===== config.mk =====
export PLATFORM = asap7
export DESIGN_NAME = mawg_cmd_ctrl_flat
export DESIGN_NICKNAME = d
export VERILOG_FILES = /design/src/rtl/mawg_cmd_if.sv /design/src/rtl/mawg_cmd_ctrl.sv /design/src/flat_wrapper.sv
export SDC_FILE = /design/constraint.sdc
export NUM_CORES = 1
export LEC_CHECK = 0
export BUFFER_PORTS_ARGS = -buffer_cell BUFx4_ASAP7_75t_R
export CAP_MARGIN = 25
export CELL_PAD_IN_SITES_DETAIL_PLACEMENT = 2
export CELL_PAD_IN_SITES_GLOBAL_PLACEMENT = 2
export CORE_MARGIN = 1
export CORE_UTILIZATION = 35
export CORNER = WC
export DETAILED_ROUTE_END_ITERATION = 10
export GPL_ROUTABILITY_DRIVEN = 0
export PLACE_DENSITY_LB_ADDON = 0.05
export SLEW_MARGIN = 20
export SYNTH_ARGS = -nofsm -noshare
export SYNTH_HDL_FRONTEND = slang
export SYNTH_SLANG_ARGS = --single-unit

===== constraint.sdc =====
# times in ps, capacitances in fF
create_clock -name clk -period 855 [get_ports clk]
set_input_delay 171 -clock clk [delete_from_list [all_inputs] [get_ports clk]]
set_output_delay 171 -clock clk [all_outputs]
set_load 2 [all_outputs]

===== src/rtl/mawg_cmd_if.sv =====
// UART-side and register-side signals of the MAWG command controller.
// master = controller, slave = the UART/register environment.
interface mawg_cmd_if;
  logic        rx_busy;
  logic [7:0]  rx_data;
  logic        tx_busy;
  logic        tx_start;
  logic [7:0]  tx_data;
  logic        wr_en;
  logic [3:0]  wr_addr;
  logic [31:0] wr_data;
  logic        clear_all;
  logic [7:0]  err_cnt;
  logic        idle;

  modport master (
    input  rx_busy, rx_data, tx_busy,
    output tx_start, tx_data, wr_en, wr_addr, wr_data, clear_all, err_cnt, idle
  );
  modport slave (
    output rx_busy, rx_data, tx_busy,
    input  tx_start, tx_data, wr_en, wr_addr, wr_data, clear_all, err_cnt, idle
  );
endinterface


===== src/rtl/mawg_cmd_ctrl.sv =====
// Framed UART command parser: SYNC, CMD, D3..D0, CSUM -> register write or
// clear-all, then ACK/NAK back through the UART_TX handshake.
module mawg_cmd_ctrl #(
  parameter logic [7:0] SYNC_BYTE = 8'hA5,
  parameter logic [7:0] ACK_BYTE  = 8'h06,
  parameter logic [7:0] NAK_BYTE  = 8'h15,
  parameter int         TIMEOUT   = 2000,
  parameter int         MAX_CMD   = 12
) (
  input  logic       clk,
  input  logic       rst,
  mawg_cmd_if.master bus
);
  localparam int TW = $clog2(TIMEOUT + 1);

  typedef enum logic [2:0] {
    S_SYNC, S_CMD, S_DATA, S_CSUM, S_EXEC, S_RESP, S_TXW
  } state_t;

  state_t        state;
  logic          prev_busy;
  logic [7:0]    cmd;
  logic [7:0]    csum_acc;
  logic [7:0]    resp;
  logic [31:0]   data;
  logic [1:0]    byte_cnt;
  logic          tx_seen;
  logic [TW-1:0] tmo_cnt;

  logic rx_evt, in_frame, tmo_hit, csum_ok, cmd_wr, cmd_clr;
  assign rx_evt   = prev_busy & ~bus.rx_busy;
  assign in_frame = (state == S_CMD) || (state == S_DATA) || (state == S_CSUM);
  assign tmo_hit  = (tmo_cnt == TW'(TIMEOUT - 1));
  assign csum_ok  = (bus.rx_data == csum_acc);
  assign cmd_wr   = (cmd <= 8'(MAX_CMD));
  assign cmd_clr  = (cmd == 8'd15);
  assign bus.idle = (state == S_SYNC);

  function automatic logic [7:0] sat_inc(input logic [7:0] v);
    return (v == 8'hFF) ? v : v + 8'd1;
  endfunction

  always_ff @(posedge clk or posedge rst) begin
    if (rst) begin
      state         <= S_SYNC;
      prev_busy     <= 1'b0;
      cmd           <= '0;
      csum_acc      <= '0;
      resp          <= '0;
      data          <= '0;
      byte_cnt      <= '0;
      tx_seen       <= 1'b0;
      tmo_cnt       <= '0;
      bus.tx_start  <= 1'b0;
      bus.tx_data   <= '0;
      bus.wr_en     <= 1'b0;
      bus.wr_addr   <= '0;
      bus.wr_data   <= '0;
      bus.clear_all <= 1'b0;
      bus.err_cnt   <= '0;
    end else begin
      prev_busy     <= bus.rx_busy;
      bus.wr_en     <= 1'b0;
      bus.clear_all <= 1'b0;
      bus.tx_start  <= 1'b0;
      case (state)
        S_SYNC: begin
          tmo_cnt <= '0;
          if (rx_evt && bus.rx_data == SYNC_BYTE) state <= S_CMD;
        end
        S_CMD: if (rx_evt) begin
          cmd      <= bus.rx_data;
          csum_acc <= bus.rx_data;
          byte_cnt <= '0;
          state    <= S_DATA;
        end
        S_DATA: if (rx_evt) begin
          data     <= {data[23:0], bus.rx_data};
          csum_acc <= csum_acc ^ bus.rx_data;
          byte_cnt <= byte_cnt + 2'd1;
          if (byte_cnt == 2'd3) state <= S_CSUM;
        end
        // Strobes are registered here so they are high during the S_EXEC cycle.
        S_CSUM: if (rx_evt) begin
          state <= S_EXEC;
          if (csum_ok && cmd_wr) begin
            bus.wr_en   <= 1'b1;
            bus.wr_addr <= cmd[3:0];
            bus.wr_data <= data;
            resp        <= ACK_BYTE;
          end else if (csum_ok && cmd_clr) begin
            bus.clear_all <= 1'b1;
            resp          <= ACK_BYTE;
          end else begin
            resp        <= NAK_BYTE;
            bus.err_cnt <= sat_inc(bus.err_cnt);
          end
        end
        S_EXEC: state <= S_RESP;
        S_RESP: if (!bus.tx_busy) begin
          bus.tx_start <= 1'b1;
          bus.tx_data  <= resp;
          tx_seen      <= 1'b0;
          tmo_cnt      <= '0;
          state        <= S_TXW;
        end
        // Give up on the TX handshake if busy never rises; no error is counted.
        S_TXW: begin
          if (!tx_seen) begin
            if (bus.tx_busy)  tx_seen <= 1'b1;
            else if (tmo_hit) state   <= S_SYNC;
            else              tmo_cnt <= tmo_cnt + TW'(1);
          end else if (!bus.tx_busy) begin
            state <= S_SYNC;
          end
        end
        default: state <= S_SYNC;
      endcase

      // Inter-byte watchdog inside a frame; aborts silently with an error count.
      if (in_frame) begin
        if (rx_evt) tmo_cnt <= '0;
        else if (tmo_hit) begin
          state       <= S_SYNC;
          tmo_cnt     <= '0;
          bus.err_cnt <= sat_inc(bus.err_cnt);
        end else tmo_cnt <= tmo_cnt + TW'(1);
      end
    end
  end
endmodule


===== src/flat_wrapper.sv =====
// flat-port wrapper written by rule: the top's interface ports become plain ports
module mawg_cmd_ctrl_flat 
#(
  parameter logic [7:0] SYNC_BYTE = 8'hA5,
  parameter logic [7:0] ACK_BYTE  = 8'h06,
  parameter logic [7:0] NAK_BYTE  = 8'h15,
  parameter int         TIMEOUT   = 2000,
  parameter int         MAX_CMD   = 12
)
  (clk, rst, bus_rx_busy, bus_rx_data, bus_tx_busy, bus_tx_start, bus_tx_data, bus_wr_en, bus_wr_addr, bus_wr_data, bus_clear_all, bus_err_cnt, bus_idle);
  mawg_cmd_if bus_i ();
  input  logic clk;
  input  logic rst;
  input wire logic [$bits(bus_i.rx_busy)-1:0] bus_rx_busy;
  input wire logic [$bits(bus_i.rx_data)-1:0] bus_rx_data;
  input wire logic [$bits(bus_i.tx_busy)-1:0] bus_tx_busy;
  output wire logic [$bits(bus_i.tx_start)-1:0] bus_tx_start;
  output wire logic [$bits(bus_i.tx_data)-1:0] bus_tx_data;
  output wire logic [$bits(bus_i.wr_en)-1:0] bus_wr_en;
  output wire logic [$bits(bus_i.wr_addr)-1:0] bus_wr_addr;
  output wire logic [$bits(bus_i.wr_data)-1:0] bus_wr_data;
  output wire logic [$bits(bus_i.clear_all)-1:0] bus_clear_all;
  output wire logic [$bits(bus_i.err_cnt)-1:0] bus_err_cnt;
  output wire logic [$bits(bus_i.idle)-1:0] bus_idle;
  assign bus_i.rx_busy = bus_rx_busy;
  assign bus_i.rx_data = bus_rx_data;
  assign bus_i.tx_busy = bus_tx_busy;
  assign bus_tx_start = bus_i.tx_start;
  assign bus_tx_data = bus_i.tx_data;
  assign bus_wr_en = bus_i.wr_en;
  assign bus_wr_addr = bus_i.wr_addr;
  assign bus_wr_data = bus_i.wr_data;
  assign bus_clear_all = bus_i.clear_all;
  assign bus_err_cnt = bus_i.err_cnt;
  assign bus_idle = bus_i.idle;
  mawg_cmd_ctrl #(.SYNC_BYTE(SYNC_BYTE), .ACK_BYTE(ACK_BYTE), .NAK_BYTE(NAK_BYTE), .TIMEOUT(TIMEOUT), .MAX_CMD(MAX_CMD)) u_core (.clk(clk), .rst(rst), .bus(bus_i));
endmodule

===== asap7_excerpts/config.mk =====
# Excerpt of asap7/config.mk
# The design's config.mk overrides what is set with ?=.
export DONT_USE_CELLS          = *x1p*_ASAP7* *xp*_ASAP7*
export DONT_USE_CELLS          += SDF* ICG*
export MIN_ROUTING_LAYER       ?= M2
export MIN_CLK_ROUTING_LAYER   ?= M4
export MAX_ROUTING_LAYER       ?= M7

===== asap7_excerpts/tech.lef =====
# Excerpt of asap7/lef/asap7_tech_1x_201209.lef
LAYER M1
  TYPE ROUTING ;
  DIRECTION VERTICAL ;
  PITCH 0.036 ;
  WIDTH 0.018 ;
END M1
LAYER M2
  TYPE ROUTING ;
  DIRECTION HORIZONTAL ;
  WIDTH 0.018 ;
  PITCH 0.045 0.036 ;
END M2
LAYER M3
  TYPE ROUTING ;
  DIRECTION VERTICAL ;
  PITCH 0.036 ;
  WIDTH 0.018 ;
END M3
LAYER M4
  TYPE ROUTING ;
  DIRECTION HORIZONTAL ;
  PITCH 0.048 ;
  WIDTH 0.024 ;
END M4
LAYER M5
  TYPE ROUTING ;
  DIRECTION VERTICAL ;
  PITCH 0.048 ;
  WIDTH 0.024 ;
END M5
LAYER M6
  TYPE ROUTING ;
  DIRECTION HORIZONTAL ;
  PITCH 0.064 ;
  WIDTH 0.032 ;
END M6
LAYER M7
  TYPE ROUTING ;
  DIRECTION VERTICAL ;
  PITCH 0.064 ;
  WIDTH 0.032 ;
  TYPE ROUTING ;
  DIRECTION VERTICAL ;
END M7
# Excerpt of asap7/lef/asap7sc7p5t_28_R_1x_220121a.lef
SITE asap7sc7p5t
  CLASS CORE ;
  SIZE 0.054 BY 0.270 ;
END asap7sc7p5t

===== asap7_excerpts/setRC.tcl =====
# Excerpt of asap7/setRC.tcl
# Resistance in kohm and capacitance in fF, per um of wire. Final timing uses extracted values instead.
set_layer_rc -layer M2 -resistance 4.62311E-02 -capacitance 1.84542E-01
set_layer_rc -layer M3 -resistance 3.63251E-02 -capacitance 1.53955E-01
set_layer_rc -layer M4 -resistance 2.03083E-02 -capacitance 1.89434E-01
set_layer_rc -layer M5 -resistance 1.93005E-02 -capacitance 1.71593E-01
set_layer_rc -layer M6 -resistance 1.18619E-02 -capacitance 1.76146E-01
set_layer_rc -layer M7 -resistance 1.25311E-02 -capacitance 1.47030E-01
set_wire_rc -signal -resistance 3.23151E-02 -capacitance 1.73323E-01
set_wire_rc -clock -resistance 5.13971E-02 -capacitance 1.44549E-01

===== asap7_excerpts/cells.lib =====
/* An excerpt, not the whole library; the values are those that the flow read. Cells: for some kinds
   of gate, the type with the most instances after synthesis. It also covers part of the worst setup
   path after synthesis. Some of that path's arcs have their delay table, in full. Where several
   tables fit an arc's edges, the slowest sets its delay; tables that set no delay on this path are
   left out. Further tables are examples, with their first few index points only. Units and nominal
   conditions, the same in each file, are given once. Other cells, attributes and tables are
   omitted. */
/* asap7/lib/NLDM/asap7sc7p5t_AO_RVT_SS_nldm_211120.lib.gz */
library (asap7sc7p5t_AO_RVT_SS_nldm_211120) {
  delay_model : table_lookup;
  capacitive_load_unit (1,ff);
  leakage_power_unit : "1pW";
  time_unit : "1ps";
  voltage_unit : "1V";
  input_threshold_pct_fall : 50;
  input_threshold_pct_rise : 50;
  nom_temperature : 100;
  nom_voltage : 0.63;
  output_threshold_pct_fall : 50;
  output_threshold_pct_rise : 50;
  slew_lower_threshold_pct_fall : 10;
  slew_lower_threshold_pct_rise : 10;
  slew_upper_threshold_pct_fall : 90;
  slew_upper_threshold_pct_rise : 90;
  operating_conditions (PVT_0P63V_100C) {
    process : 1;
    temperature : 100;
    voltage : 0.63;
  }
  cell (AOI21x1_ASAP7_75t_R) {
    area : 0.11664;
    leakage_power () {
      value : 1808.77;
    }
    pin (Y) {
      direction : output;
      function : "(!A1 * !B) + (!A2 * !B)";
    }
    pin (A1) {
      direction : input;
      capacitance : 1.02945;
    }
    pin (A2) {
      direction : input;
      capacitance : 0.885352;
    }
    pin (B) {
      direction : input;
      capacitance : 1.06635;
    }
  }
}
/* asap7/lib/NLDM/asap7sc7p5t_INVBUF_RVT_SS_nldm_220122.lib.gz */
library (asap7sc7p5t_INVBUF_RVT_SS_nldm_211120) {
  lu_table_template (delay_template_7x7_x1) {
    variable_1 : input_net_transition;
    variable_2 : total_output_net_capacitance;
  }
  cell (BUFx2_ASAP7_75t_R) {
    area : 0.0729;
    pin (Y) {
      direction : output;
      function : "A";
      timing () {
        related_pin : "A";
        timing_sense : positive_unate;
        timing_type : combinational;
        cell_fall (delay_template_7x7_x1) {
          index_1 ("5, 10, 20, 40, 80, 160, 320");
          index_2 ("1.44, 2.88, 5.76, 11.52, 23.04, 46.08, 92.16");
          values ( \
            "27.6902, 32.3373, 40.2369, 54.6986, 82.7959, 138.678, 250.223", \
            "29.3422, 33.9744, 41.8852, 56.3616, 84.4575, 140.361, 251.908", \
            "32.9584, 37.607, 45.5072, 60.0092, 88.1342, 144.035, 255.588", \
            "39.9892, 44.6455, 52.5143, 66.8659, 94.9252, 150.788, 262.339", \
            "51.0861, 56.051, 64.2226, 78.8034, 106.827, 162.144, 273.686", \
            "65.5947, 71.0918, 79.6918, 94.6481, 122.853, 178.479, 288.892", \
            "84.2326, 90.3932, 99.7744, 115.247, 143.56, 199.475, 310.949" \
          );
        }
      }
    }
    pin (A) {
      direction : input;
      capacitance : 0.5065;
    }
  }
  cell (INVx1_ASAP7_75t_R) {
    area : 0.04374;
    leakage_power () {
      value : 707.158;
    }
    pin (Y) {
      direction : output;
      function : "!A";
    }
    pin (A) {
      direction : input;
      capacitance : 0.578766;
    }
  }
}
/* asap7/lib/NLDM/asap7sc7p5t_SEQ_RVT_SS_nldm_220123.lib */
library (asap7sc7p5t_SEQ_RVT_SS_nldm_220123) {
  power_lut_template (passive_power_template_7x1) {
    variable_1 : input_transition_time;
  }
  cell (DFFASRHQNx1_ASAP7_75t_R) {
    area : 0.37908;
    leakage_power () {
      value : 4004.39;
    }
    pin (QN) {
      direction : output;
      function : "IQN";
    }
    pin (CLK) {
      direction : input;
      capacitance : 0.433982;
      internal_power () {
        when : "(!D * !RESETN * !SETN * !QN)";
        rise_power (passive_power_template_7x1) {
          index_1 ("5, 10");
          values ( \
            "0.212268, 0.210696" \
          );
        }
      }
    }
    pin (D) {
      direction : input;
      capacitance : 0.527811;
    }
    pin (RESETN) {
      direction : input;
      capacitance : 0.704025;
    }
    pin (SETN) {
      direction : input;
      capacitance : 1.02641;
    }
    ff (IQN,IQNN) {
      clear : "!SETN";
      clocked_on : "CLK";
      next_state : "!D";
      preset : "!RESETN";
    }
  }
}
/* asap7/lib/NLDM/asap7sc7p5t_SIMPLE_RVT_SS_nldm_211120.lib.gz */
library (asap7sc7p5t_SIMPLE_RVT_SS_nldm_211120) {
  lu_table_template (delay_template_7x7_x1) {
    variable_1 : input_net_transition;
    variable_2 : total_output_net_capacitance;
  }
  cell (AND2x2_ASAP7_75t_R) {
    area : 0.08748;
    pin (Y) {
      direction : output;
      function : "(A * B)";
      timing () {
        related_pin : "B";
        timing_sense : positive_unate;
        timing_type : combinational;
        cell_fall (delay_template_7x7_x1) {
          index_1 ("5, 10, 20, 40, 80, 160, 320");
          index_2 ("1.44, 2.88, 5.76, 11.52, 23.04, 46.08, 92.16");
          values ( \
            "28.4799, 33.1928, 41.1152, 55.6228, 83.7529, 139.663, 251.243", \
            "30.1334, 34.8366, 42.7967, 57.3146, 85.4659, 141.352, 252.937", \
            "33.7086, 38.4094, 46.3877, 60.9097, 89.1309, 145.002, 256.54", \
            "40.9098, 45.5245, 53.4123, 67.8477, 96.0312, 151.862, 263.44", \
            "52.0512, 57.0897, 65.2995, 79.9126, 107.983, 163.351, 274.894", \
            "67.3305, 72.7524, 81.4372, 96.4364, 124.595, 180.207, 290.629", \
            "87.5312, 93.6967, 103.125, 118.586, 147.11, 203.057, 314.595" \
          );
        }
      }
    }
    pin (A) {
      direction : input;
      capacitance : 0.447496;
    }
    pin (B) {
      direction : input;
      capacitance : 0.490388;
    }
  }
  cell (XNOR2x1_ASAP7_75t_R) {
    area : 0.17496;
    pin (Y) {
      direction : output;
      function : "(A * B) + (!A * !B)";
      timing () {
        related_pin : "A";
        timing_sense : positive_unate;
        timing_type : combinational;
        when : "B";
        cell_fall (delay_template_7x7_x1) {
          index_1 ("5, 10, 20, 40, 80, 160, 320");
          index_2 ("0.72, 1.44, 2.88, 5.76, 11.52, 23.04, 46.08");
          values ( \
            "26, 29.4266, 35.7147, 48.0795, 72.9211, 122.848, 222.957", \
            "27.7588, 31.1282, 37.442, 49.8942, 74.6614, 124.635, 224.76", \
            "31.0447, 34.4764, 41.0047, 53.4126, 78.3556, 128.244, 228.326", \
            "37.152, 40.7134, 47.2658, 59.8573, 84.7824, 134.795, 234.855", \
            "46.0979, 49.8891, 56.6189, 69.3081, 94.1649, 144.077, 244.118", \
            "57.8169, 61.8262, 68.9201, 81.8572, 106.785, 156.703, 256.669", \
            "72.2468, 76.6468, 84.2757, 97.5407, 122.495, 172.234, 272.153" \
          );
        }
      }
    }
    pin (A) {
      direction : input;
      capacitance : 1.3931;
    }
    pin (B) {
      direction : input;
      capacitance : 1.40192;
    }
  }
}

Cells and area after synthesis, for the excerpt's cell types

Instances and area:

| cell type                     | count | area of all instances (um2) |
|---|---|---|
| DFFASRHQNx1                   | 119   | 45.111 |
| INVx1                         | 81    | 3.543 |
| AOI21x1                       | 68    | 7.932 |
| AND2x2                        | 44    | 3.849 |
| BUFx2                         | 31    | 2.260 |
| XNOR2x1                       | 3     | 0.525 |
| types not in the excerpt (32) | 263   | 26.200 |
| total                         | 609   | 89.419 |

Cell delays on the worst setup path before layout

OpenSTA, ideal clock, no wires.

Path kind: input to register
Input arrival: 171.0 ps

Arcs:

| cell type | pins   | edges        | input slew (ps) | fanout | output load (fF) | arc delay (ps) |
|---|---|---|---|---|---|---|
| BUFx2     | A -> Y | fall -> fall | 0.0             | 7      | 5.36             | 37.5 |
| XNOR2x1   | A -> Y | fall -> fall | 33.6            | 1      | 0.51             | 34.2 |
| OR4x1     | C -> Y | fall -> fall | 23.1            | 3      | 1.52             | 66.1 |
| OR5x1     | E -> Y | fall -> fall | 30.9            | 1      | 0.51             | 73.3 |
| BUFx2     | A -> Y | fall -> fall | 25.1            | 9      | 4.71             | 44.4 |
| BUFx3     | A -> Y | fall -> fall | 30.6            | 10     | 4.90             | 41.1 |
| AND2x2    | B -> Y | fall -> fall | 23.9            | 1      | 1.06             | 33.9 |
| AOI21x1   | B -> Y | fall -> rise | 14.0            | 1      | 0.53             | 16.4 |

Data arrival time: 517.9 ps
Required time: 817.0 ps
Setup slack: 299.1 ps

==> results.cfg <==
[routing]
routed_wl_um = 2030
first_pass_iters = 4
antenna_left = 0
wl_per_cell_um = 2.24
vias = 6091
vias_per_cell = 6.72
drc = 0
drtIter0Drc = 162

[cells_and_area]
drive_above_1_share_pct = 25.7
fin_area_sq_um = 107
finalNetCount = 790
antennaDiodeCount = 0
layoutNonFillerInstCount = 907
syn_to_final_growth_pct = 19.7
final_util_pct = 42.9
fillerInstances = 1544

[cts]
cts_root_buf = BUFx4
postCtsHoldBufs = 0
cts.repair.resized = 0
cts_setup_buffers = 0
cts_buffers = 17
clkSinkCount = 119
cts.path.max_buffers = 2
clk_latency_ps = 124
clk_pin_slew_ps = 22
cts_max_level = 4
cts_tree = built

[critical_path]
path_cells = AND3x1 -> BUFx4
slowest_stage = DFFASRHQNx1
critPathBufInv = 1
arrival_ps = 387
criticalPathCategory = register to primary output
critPathMaxStageDelay_ps = 143
crit_fanout = 12
critPathTopFamily = flip-flops
worstPathRequired_ps = 684
start_kind = register
endpoint_kind = primary output

[power]
peakVddDrop_v = 0.00142
p_total_mw = 0.449
p_per_area_nw_per_um2 = 4200
p_leak_nw = 1130

[synth]
yosys_warnings = 1
seq_area_frac_synth_pct = 50.4
syn_inst = 609
synth-seq-cells = 119
avgSynthCellArea_sq_um = 0.147
synth_area_sq_um = 89.4
async_flop_share_pct = 100
synth_cell_types = 38
synth_flop_cell = DFFASRHQNx1

[sta]
grt_setup_unrepaired = no
fin_setup_tns_ps = 0
worst_slew_pin_slew_ps = 237
layout_setup_ws_ps = 297
holdWs_ps = 64.6
hold_violations = 0
layout_min_cycle_time_ps = 558
period_share_pct = 65.3
fin_skew_ps = 8.42
finalSetupViolations = 0
relSlewSlack_pct = 26.0
max_freq_mhz = 1790
slew_viol_final = 0

[placed_design]
portBuffers = 63
hpwl_um = 1410
pre_cts_ws_ps = 224
placed_area_sq_um = 102
placedCellCount = 875

[worst_hold_path]
hp-class = primary input to register

[floorplanning]
die_area_sq_um = 323
fp-row-count = 58
die_y_um = 18.0
coreArea_sq_um = 249
die_w_um = 18.0
io_pins = 68
start_util_pct = 35.8

[global_routing]
first_global_vias = 6178
track_usage_pct = 7.89
grt_max_degree = 68
grt_overflow = 0
grt_pass1_wl_um = 3250

[run]
drv_cap = 0

[run_status]
outcome = finished clean
-- path summary, 6_finish.rpt --
path | start | endpoint | slack (ps) | cells past startpoint
setup / recovery | u_core.state[0]$_DFF_PP0_ | bus_idle | 297 | 2
hold / removal | bus_rx_busy | u_core.prev_busy$_DFF_PP0_ | 65 | 1
setup reg to reg | u_core.tmo_cnt[0]$_DFFE_PP0P_ | u_core.tmo_cnt[3]$_DFFE_PP0P_ | 297 | 5
hold reg to reg | u_core.data[26]$_DFFE_PP0P_ | u_core.bus.wr_data[26]$_DFFE_PP0P_ | 81 | 1
max in group asynchronous | rst | u_core.data[30]$_DFFE_PP0P_ | 524 | 3
min in group asynchronous | rst | u_core.tmo_cnt[1]$_DFFE_PP0P_ | 102 | 2
-- cell usage after synthesis (2+ instances only) --
master,n,area (sq um)
AO221x1,3,0.437
AO22x1,5,0.656
AOI21x1,68,7.93
OR2x2,8,0.700
AND3x1,43,3.76
BUFx3,9,0.787
AO32x1,3,0.350
XNOR2x1,3,0.525
DFFASRHQNx1,119,45.1
NOR2x2,2,0.292
AND4x1,5,0.510
OR3x1,29,2.54
AO21x1,23,2.01
OA21x2,21,2.14
INVx1,81,3.54
BUFx4f,2,0.233
OR5x1,9,1.05
NAND2x1,41,3.59
XOR2x2,5,0.802
OR4x2,2,0.233
XNOR2x2,5,0.802
AOI211x1,5,0.875
NOR2x1,12,1.05
OR4x1,11,1.12
OA211x2,6,0.700
BUFx2,31,2.26
AND2x2,44,3.85
AND5x1,4,0.467
-- flip-flops by register name, indices dropped and copies added, names as in the netlist, 3 cells and up --
| register | flops |
|---|---|
| u_core.resp | 3 |
| u_core.bus.tx_data | 3 |
| u_core.cmd | 8 |
| u_core.bus.err_cnt | 8 |
| u_core.data | 32 |
| u_core.tmo_cnt | 11 |
| u_core.state | 3 |
| u_core.bus.wr_data | 32 |
| u_core.csum_acc | 8 |
| u_core.bus.wr_addr | 4 |
-- kinds of logic after synthesis --
kind of cell | count (synthesis) | synth area share (%)
buffers and inverters | 124 | 7.79
xor gates and xnor gates | 13 | 2.38
other | 2 | 0.0978
and+or+nand+nor | 216 | 22.3
AOI/OAI and AO/OA | 135 | 17.0
DFF | 119 | 50.4
-- metal layers --
layer / share of wire [%] / track usage [%] / wire, um
M2: 40 / 17.4 / 820
M3: 52 / 17.1 / 1070
M4: 4.5 / 1.79 / 92
M5: 2.6 / 2.16 / 53
M6: 0 / 0 / 0
M7: 0 / 0 / 0
-- cell type report --
cell class / instances / area, sq um / share of cell area (%)
Clock buffer: 20 / 3.92 / 3.66
Timing Repair Buffer: 72 / 7.28 / 6.80
Inverter: 81 / 3.59 / 3.35
Tie cell: 123 / 5.38 / 5.03
Multi-Input combinational cell: 364 / 37.3 / 34.8
Tap cell: 116 / 3.38 / 3.16
Sequential cell: 119 / 45.1 / 42.1
Clock inverter: 12 / 1.14 / 1.06
-- cell usage in the layout, fill, tap and decap left out, types with 2 or more instances in the layout --
| cell type | Yosys | final |
|---|---|---|
| BUFx10 | 0 | 17 |
| DFFASRHQNx1 | 119 | 119 |
| AND5x1 | 4 | 4 |
| AND4x1 | 5 | 5 |
| XOR2x2 | 5 | 5 |
| AO32x1 | 3 | 3 |
| AO21x1 | 23 | 23 |
| BUFx2 | 31 | 6 |
| AND2x2 | 44 | 44 |
| OA211x2 | 6 | 6 |
| TIELOx1 | 1 | 4 |
| NOR2x2 | 2 | 2 |
| XNOR2x2 | 5 | 5 |
| OR4x1 | 11 | 11 |
| AO221x1 | 3 | 3 |
| INVx4 | 0 | 5 |
| OR3x1 | 29 | 29 |
| BUFx6f | 1 | 2 |
| OA21x2 | 21 | 21 |
| OR4x2 | 2 | 2 |
| INVx6 | 0 | 4 |
| OR5x1 | 9 | 9 |
| XNOR2x1 | 3 | 3 |
| AO22x1 | 5 | 5 |
| TIEHIx1 | 1 | 119 |
| NAND2x1 | 41 | 41 |
| INVx1 | 81 | 80 |
| INVx3 | 0 | 3 |
| AND3x1 | 43 | 43 |
| BUFx8 | 0 | 2 |
| AOI211x1 | 5 | 5 |
| NOR2x1 | 12 | 12 |
| OR2x2 | 8 | 8 |
| BUFx4 | 0 | 64 |
| AOI21x1 | 68 | 68 |
-- worst register-to-register path, delay by kind of cell (launching register included) --
family / cells / stage delay (ps)
flip-flops: 1 / 114
AO/OA/AOI/OAI: 2 / 144
AND/OR/NAND/NOR: 3 / 288
-- where the power goes --
| group | total [mW] | internal, mW | switching [mW] |
|---|---|---|---|
| sequential | 0.188 | 0.153 | 0.0346 |
| combinational | 0.120 | 0.0589 | 0.0607 |
| clock | 0.141 | 0.0806 | 0.0599 |
Note: power is estimated with default switching activity, not from simulation.
